<file path="src/rtl/lsu.sv">
// Load/store unit for the memory stage.
// Accepts one load or store per transaction, issues it as a single registered
// request on the data bus, and returns an extended/merged load result.
// Address errors are flagged combinationally and never reach the bus.
//
// Optional feature: define LSU_UNALIGNED_EN to enable LWL/LWR/SWL/SWR
// (ops 9-12). When undefined those encodings behave like reserved ops.
//
// state | meaning
// IDLE  | waiting for a legal, aligned, unflushed request
// BUSY  | bus request outstanding, waiting for bus_ack_i
// DONE  | load result presented for one cycle; always returns to IDLE

module lsu (
  input  logic        clk,
  input  logic        rst,
  input  logic        req_valid_i,
  input  logic [3:0]  mem_op_i,
  input  logic [31:0] mem_addr_i,
  input  logic [31:0] rt_data_i,
  input  logic        flush_i,
  output logic        bus_req_o,
  output logic        bus_we_o,
  output logic [3:0]  bus_be_o,
  output logic [31:0] bus_addr_o,
  output logic [31:0] bus_wdata_o,
  input  logic        bus_ack_i,
  input  logic [31:0] bus_rdata_i,
  output logic        stall_o,
  output logic        result_valid_o,
  output logic [31:0] result_o,
  output logic        exc_o,
  output logic        exc_store_o,
  output logic [31:0] badvaddr_o
);

  localparam logic [3:0] OP_LB  = 4'd1;
  localparam logic [3:0] OP_LBU = 4'd2;
  localparam logic [3:0] OP_LH  = 4'd3;
  localparam logic [3:0] OP_LHU = 4'd4;
  localparam logic [3:0] OP_LW  = 4'd5;
  localparam logic [3:0] OP_SB  = 4'd6;
  localparam logic [3:0] OP_SH  = 4'd7;
  localparam logic [3:0] OP_SW  = 4'd8;
`ifdef LSU_UNALIGNED_EN
  localparam logic [3:0] OP_LWL = 4'd9;
  localparam logic [3:0] OP_LWR = 4'd10;
  localparam logic [3:0] OP_SWL = 4'd11;
  localparam logic [3:0] OP_SWR = 4'd12;
`endif

  typedef enum logic [1:0] {
    S_IDLE = 2'd0,
    S_BUSY = 2'd1,
    S_DONE = 2'd2
  } state_t;

  state_t      r_state;
  state_t      w_state_nxt;

  logic        r_bus_req;
  logic        r_bus_we;
  logic [3:0]  r_bus_be;
  logic [31:0] r_bus_addr;
  logic [31:0] r_bus_wdata;
  logic [31:0] r_result;
  logic        r_load;
  logic        r_killed;
  logic [3:0]  r_op;
  logic [1:0]  r_lane;
`ifdef LSU_UNALIGNED_EN
  logic [31:0] r_rt;
`endif

  logic        w_legal;
  logic        w_is_load;
  logic        w_we;
  logic        w_misaligned;
  logic [3:0]  w_be;
  logic [31:0] w_wdata;
  logic [1:0]  w_n;
  logic        w_accept_cond;
  logic        w_accept;
  logic        w_stall;
  logic [7:0]  w_byte;
  logic [15:0] w_half;
  logic [31:0] w_load_data;
  logic        w_result_valid;

  assign w_n = mem_addr_i[1:0];

  // Decode the requested op into legality, alignment, byte enables and store lanes.
  always_comb begin
    w_legal      = 1'b0;
    w_is_load    = 1'b0;
    w_we         = 1'b0;
    w_misaligned = 1'b0;
    w_be         = 4'b0000;
    w_wdata      = 32'h0;
    case (mem_op_i)
      OP_LB, OP_LBU: begin
        w_legal   = 1'b1;
        w_is_load = 1'b1;
        w_be      = 4'b0001 << w_n;
      end
      OP_LH, OP_LHU: begin
        w_legal      = 1'b1;
        w_is_load    = 1'b1;
        w_misaligned = w_n[0];
        w_be         = w_n[1] ? 4'b1100 : 4'b0011;
      end
      OP_LW: begin
        w_legal      = 1'b1;
        w_is_load    = 1'b1;
        w_misaligned = (w_n != 2'b00);
        w_be         = 4'b1111;
      end
      OP_SB: begin
        w_legal = 1'b1;
        w_we    = 1'b1;
        w_be    = 4'b0001 << w_n;
        w_wdata = {4{rt_data_i[7:0]}};
      end
      OP_SH: begin
        w_legal      = 1'b1;
        w_we         = 1'b1;
        w_misaligned = w_n[0];
        w_be         = w_n[1] ? 4'b1100 : 4'b0011;
        w_wdata      = {2{rt_data_i[15:0]}};
      end
      OP_SW: begin
        w_legal      = 1'b1;
        w_we         = 1'b1;
        w_misaligned = (w_n != 2'b00);
        w_be         = 4'b1111;
        w_wdata      = rt_data_i;
      end
`ifdef LSU_UNALIGNED_EN
      // Partial-word ops read or write only the bytes that take part in the merge.
      OP_LWL: begin
        w_legal   = 1'b1;
        w_is_load = 1'b1;
        w_be      = 4'b1111 >> (~w_n);
      end
      OP_LWR: begin
        w_legal   = 1'b1;
        w_is_load = 1'b1;
        w_be      = 4'b1111 << w_n;
      end
      OP_SWL: begin
        w_legal = 1'b1;
        w_we    = 1'b1;
        w_be    = 4'b1111 >> (~w_n);
        w_wdata = rt_data_i >> {~w_n, 3'b000};
      end
      OP_SWR: begin
        w_legal = 1'b1;
        w_we    = 1'b1;
        w_be    = 4'b1111 << w_n;
        w_wdata = rt_data_i << {w_n, 3'b000};
      end
`endif
      default: begin
        w_legal = 1'b0;
      end
    endcase
  end

  assign w_accept_cond = req_valid_i & w_legal & ~w_misaligned & ~flush_i;

  // Extract and extend the load data from the lanes latched at accept time.
  always_comb begin
    w_byte = bus_rdata_i[7:0];
    case (r_lane)
      2'd1:    w_byte = bus_rdata_i[15:8];
      2'd2:    w_byte = bus_rdata_i[23:16];
      2'd3:    w_byte = bus_rdata_i[31:24];
      default: w_byte = bus_rdata_i[7:0];
    endcase
    w_half      = r_lane[1] ? bus_rdata_i[31:16] : bus_rdata_i[15:0];
    w_load_data = bus_rdata_i;
    case (r_op)
      OP_LB:  w_load_data = {{24{w_byte[7]}}, w_byte};
      OP_LBU: w_load_data = {24'h0, w_byte};
      OP_LH:  w_load_data = {{16{w_half[15]}}, w_half};
      OP_LHU: w_load_data = {16'h0, w_half};
`ifdef LSU_UNALIGNED_EN
      OP_LWL: w_load_data = (bus_rdata_i << {~r_lane, 3'b000})
                          | (r_rt & (32'h00FF_FFFF >> {r_lane, 3'b000}));
      OP_LWR: w_load_data = (bus_rdata_i >> {r_lane, 3'b000})
                          | (r_rt & ~(32'hFFFF_FFFF >> {r_lane, 3'b000}));
`endif
      default: w_load_data = bus_rdata_i;
    endcase
  end

  // State register.
  always_ff @(posedge clk) begin
    if (rst) begin
      r_state <= S_IDLE;
    end else begin
      r_state <= w_state_nxt;
    end
  end

  // Next-state and handshake decode.
  always_comb begin
    w_state_nxt = r_state;
    w_accept    = 1'b0;
    w_stall     = 1'b0;
    case (r_state)
      S_IDLE: begin
        if (w_accept_cond) begin
          w_state_nxt = S_BUSY;
          w_accept    = 1'b1;
          w_stall     = 1'b1;
        end
      end
      S_BUSY: begin
        w_stall = 1'b1;
        if (bus_ack_i) begin
          w_state_nxt = S_DONE;
        end
      end
      S_DONE: begin
        w_state_nxt = S_IDLE;
      end
      default: begin
        w_state_nxt = S_IDLE;
      end
    endcase
  end

  // Bus request registers and result capture; a flush in BUSY lets the bus
  // transfer finish but suppresses the result.
  always_ff @(posedge clk) begin
    if (rst) begin
      r_bus_req   <= 1'b0;
      r_bus_we    <= 1'b0;
      r_bus_be    <= 4'b0000;
      r_bus_addr  <= 32'h0;
      r_bus_wdata <= 32'h0;
      r_result    <= 32'h0;
      r_load      <= 1'b0;
      r_killed    <= 1'b0;
      r_op        <= 4'd0;
      r_lane      <= 2'd0;
`ifdef LSU_UNALIGNED_EN
      r_rt        <= 32'h0;
`endif
    end else if (w_accept) begin
      r_bus_req   <= 1'b1;
      r_bus_we    <= w_we;
      r_bus_be    <= w_be;
      r_bus_addr  <= {mem_addr_i[31:2], 2'b00};
      r_bus_wdata <= w_wdata;
      r_load      <= w_is_load;
      r_killed    <= 1'b0;
      r_op        <= mem_op_i;
      r_lane      <= w_n;
`ifdef LSU_UNALIGNED_EN
      r_rt        <= rt_data_i;
`endif
    end else if (r_state == S_BUSY) begin
      if (flush_i) begin
        r_killed <= 1'b1;
      end
      if (bus_ack_i) begin
        r_bus_req <= 1'b0;
        if (r_load) begin
          r_result <= w_load_data;
        end
      end
    end
  end

  assign w_result_valid = (r_state == S_DONE) & r_load & ~r_killed;

  assign bus_req_o      = r_bus_req;
  assign bus_we_o       = r_bus_we;
  assign bus_be_o       = r_bus_be;
  assign bus_addr_o     = r_bus_addr;
  assign bus_wdata_o    = r_bus_wdata;
  assign stall_o        = w_stall & ~rst;
  assign result_valid_o = w_result_valid;
  assign result_o       = w_result_valid ? r_result : 32'h0;
  assign exc_o          = (r_state == S_IDLE) & req_valid_i & w_legal & w_misaligned & ~flush_i;
  assign exc_store_o    = exc_o & w_we;
  assign badvaddr_o     = exc_o ? mem_addr_i : 32'h0;

endmodule

</file>
<file path="config.mk">
export PLATFORM = asap7
export DESIGN_NAME = lsu
export DESIGN_NICKNAME = d
export VERILOG_FILES = /design/src/rtl/lsu.sv
export SDC_FILE = /design/constraint.sdc
export NUM_CORES = 1
export LEC_CHECK = 0
export BUFFER_PORTS_ARGS = -buffer_cell BUFx2_ASAP7_75t_R
export CAP_MARGIN = 40
export CORE_MARGIN = 1
export CORE_UTILIZATION = 53
export CORNER = WC
export DETAILED_ROUTE_END_ITERATION = 8
export PLACE_DENSITY = 0.82
export SLEW_MARGIN = 20
export SYNTH_ARGS = -nofsm -noshare
export SYNTH_HDL_FRONTEND = slang
export SYNTH_SLANG_ARGS = --single-unit
</file>
<file path="constraint.sdc">
# times in ps, capacitances in fF
create_clock -name clk -period 570 [get_ports clk]
set_input_delay 57 -clock clk [delete_from_list [all_inputs] [get_ports clk]]
set_output_delay 57 -clock clk [all_outputs]
set_load 1 [all_outputs]
</file>
==> impl_metrics.yaml <==
sta:
  tns_ps: 0
  rsz0062_at_grt: "no"
  tightestPinTransition_ps: 197
  max_freq_ghz: 1.86
  hold_violations: 0
  period_needed_ps: 537
  drv_slew: 0
  period_share_pct: 94.3
  slew_headroom_pct: 38.4
  setup_viol: 0
  skew_ps: 6.54
critical_path:
  startpoint: "r_state[1]$_SDFFE_PP0P_"
  critPathMaxFanout: 17
  cp-start-kind: "register"
  r2r-start: "r_state[1]$_SDFFE_PP0P_"
  critPathArrivalTime_ps: 480
  worstPathRequired_ps: 513
  endpoint_kind: "output pin"
  path_class: "reg -> out"
yosys:
  netlist_area_um2: 101
  netlist.area_leader.share_pct: 31.7
  synth-async-reset-ratio_pct: 0
  synthFlopType: "DFFHQNx1"
  synthTopCellsByArea: "DFFHQNx1 32%, OA211x2 9.4%, BUFx2 6.8%"
  yosys_warnings: 1
  synth-seq-cells: 110
  avgSynthCellArea_um2: 0.122
  yosys.area.top_type: "DFFHQNx1"
  synth.distinct_cells: 36
  ys_seq_area_share_pct: 31.7
  synthCells: 831
job:
  max_cap_violations: 0
power:
  vdd_drop_max_mv: 1.12
  p_int_mw: 0.269
  p_per_area_mw_per_mm2: 3290
  leakage_nw: 1580
  p_switching_mw: 0.103
  pwr-share-comb_pct: 20.8
  p_clk_share_pct: 27.9
  seq_power_share_pct: 51.2
  swShare_pct: 27.5
  fin_total_pwr_mw: 0.374
global_route:
  grt_pass1_wl_mm: 3.60
  grtUsagem4_pct: 4.45
  grt_max_degree: 57
  gr-max-usage-layer: "M2"
  grt_usage_pct: 11.1
  grt_pass1_vias: 7300
  m2_usage_pct: 26.3
  grt.overflow.total: 0
  m3_usage_pct: 19.4
placed_design:
  place_inst: 1041
  io_buffers: 240
  dp_hpwl_mm: 1.70
  gp_congestion: 0.587
clock_tree:
  cts_tree: "built"
  clock-root-buffer: "BUFx4"
  cts_max_level: 3
  cts.reportedPaths.clkPinSlew_ps: 47
  clk_path_buf_depth: 2
  cts_sinks: 110
  cts_buffers: 9
  insertion_delay_ps: 97
  cts_resized: 0
finish:
  final_cell_count_no_fill: 1072
  n_fill_cell: 1008
  regArea_um2: 32.1
  num-nets-final: 1072
  drive_above_1_share_pct: 50.0
  layout_commonest_cell: "BUFx2"
  syn_to_final_growth_pct: 12.3
  antenna_cells: 0
  layout_common_cells: "267 x BUFx2, 110 x DFFHQNx1, 88 x INVx1, 82 x OA211x2, 60 x AND2x2"
  multi_input_area_um2: 52.1
floorplanning:
  die_area_um2: 250
  die_y_um: 15.8
  initial_utilization_pct: 54.5
  rows: 50
  core_area_um2: 186
  die-width_um: 15.8
  ios: 243
drt:
  drt_first_iter_violations: 279
  routed_wirelength_mm: 2.38
  drc: 0
  routedWlPerCell_um: 2.22
  via_per_inst: 7.55
  vias: 8098
  ant_nets: 0
  drtPass1Iterations: 4
worst_hold_path:
  worstHoldPathType: "in -> reg"
  hold_start: "flush_i"
outcome:
  outcome: "finished clean"
==> area by class of cell <==
class | count | area share [%]
Clock buffer | 13 | 1.42
Tie cell | 2 | 0.0769
Sequential cell | 110 | 28.2
Multi-Input combinational cell | 479 | 45.8
Inverter | 89 | 3.45
Tap cell | 100 | 2.56
Timing Repair Buffer | 276 | 18.2
Clock inverter | 3 | 0.256
==> logic make-up (layout without fill, tap and decap cells) <==
kind of cell / count (synthesis) / after routing / share of synthesized area (%)
buf+inv: 243 / 381 / 17.0
simple gates: 246 / 246 / 22.8
compound gates: 228 / 230 / 28.0
flops: 110 / 110 / 31.7
other cells: 1 / 2 / 0.0432
fa+ha+maj: 1 / 1 / 0.130
xor+xnor: 2 / 2 / 0.317
==> flip-flops by register name (all words and copies together) (netlist names) <==
register and flops:
bus_req_o 1, r_op 4, r_lane 2, bus_be_o 4
r_killed 1, bus_we_o 1, bus_addr_o 30, r_state 2
r_load 1, bus_wdata_o 32, r_result 32
==> metal layers <==
layer	part of all wire, %	wire, um
M2	36	867
M3	43	1020
M4	14	343
M5	6.1	145
M6	0	0
M7	0	0
==> path summary, 6_finish.rpt <==
kind	end	slack, ps	cells after the start
worst max-delay path	badvaddr_o[9]	33	6
worst min-delay path	r_killed$_SDFFE_PP0P_	12	3
worst max register to register	bus_wdata_o[18]$_SDFFE_PP0P_	95	5
worst min register to register	bus_req_o$_SDFFE_PP0P_	98	2
==> Yosys cell counts (all sizes together), types with 2 or more instances <==
master,number
AOI221,2
AO21,54
OR5,3
BUF,154
OR2,6
AND2,61
OAI21,3
OA211,82
AND4,4
AO31,4
AOI211,8
AO221,17
INV,89
NAND2,36
AO22,8
DFFHQN,110
OR4,46
OA21,13
AND3,19
NOR2,52
AO32,9
OA31,18
AOI21,10
OR3,3
AND5,16
==> power by group through the flow <==
| stage | clock, mW | sequential (mW) | combinational [mW] |
|---|---|---|---|
| 2_1_floorplan | 0 | 0.199 | 0.0625 |
| 3_3_place_gp | 0 | 0.199 | 0.0752 |
| 3_5_place_dp | 0 | 0.199 | 0.0754 |
| 4_1_cts | 0.105 | 0.191 | 0.0767 |
| 5_1_grt | 0.110 | 0.192 | 0.0815 |
| 6_report | 0.104 | 0.191 | 0.0779 |
==> timing repair <==
| item | in CTS | in global routing |
|---|---|---|
| endpoints found under the hold margin | 10 | 0 |
| gates cloned | 1 | 1 |
| setup buffers | 0 | 2 |
| hold buffers | 9 | 0 |
| endpoints found under the setup margin | 34 | 19 |
| pin swaps | 0 | 0 |
==> worst max-delay path: stages, from the launching register on <==
cell	delay [ps]
DFFHQNx1	104
AND4x1	75
AND2x4	58
OA21x2	47
BUFx6f	35
AND2x2	33
BUFx2	27
==> through the flow <==
step / area, um2 / worst slack, ps / hold WS, ps / utilization [%]
CTS: 113 / 11.7 / 7.13 / 60.7
floorplan: 101 / 104 / 60.9 / -
finish: 114 / 32.6 / 11.5 / 61.2
global placement: 110 / 42.0 / 95.3 / 59.3
detailed placement: 110 / 27.7 / 94.9 / 59.3
global route: 114 / 9.00 / 4.24 / 61.2
Power figures use the tool's default switching activity.
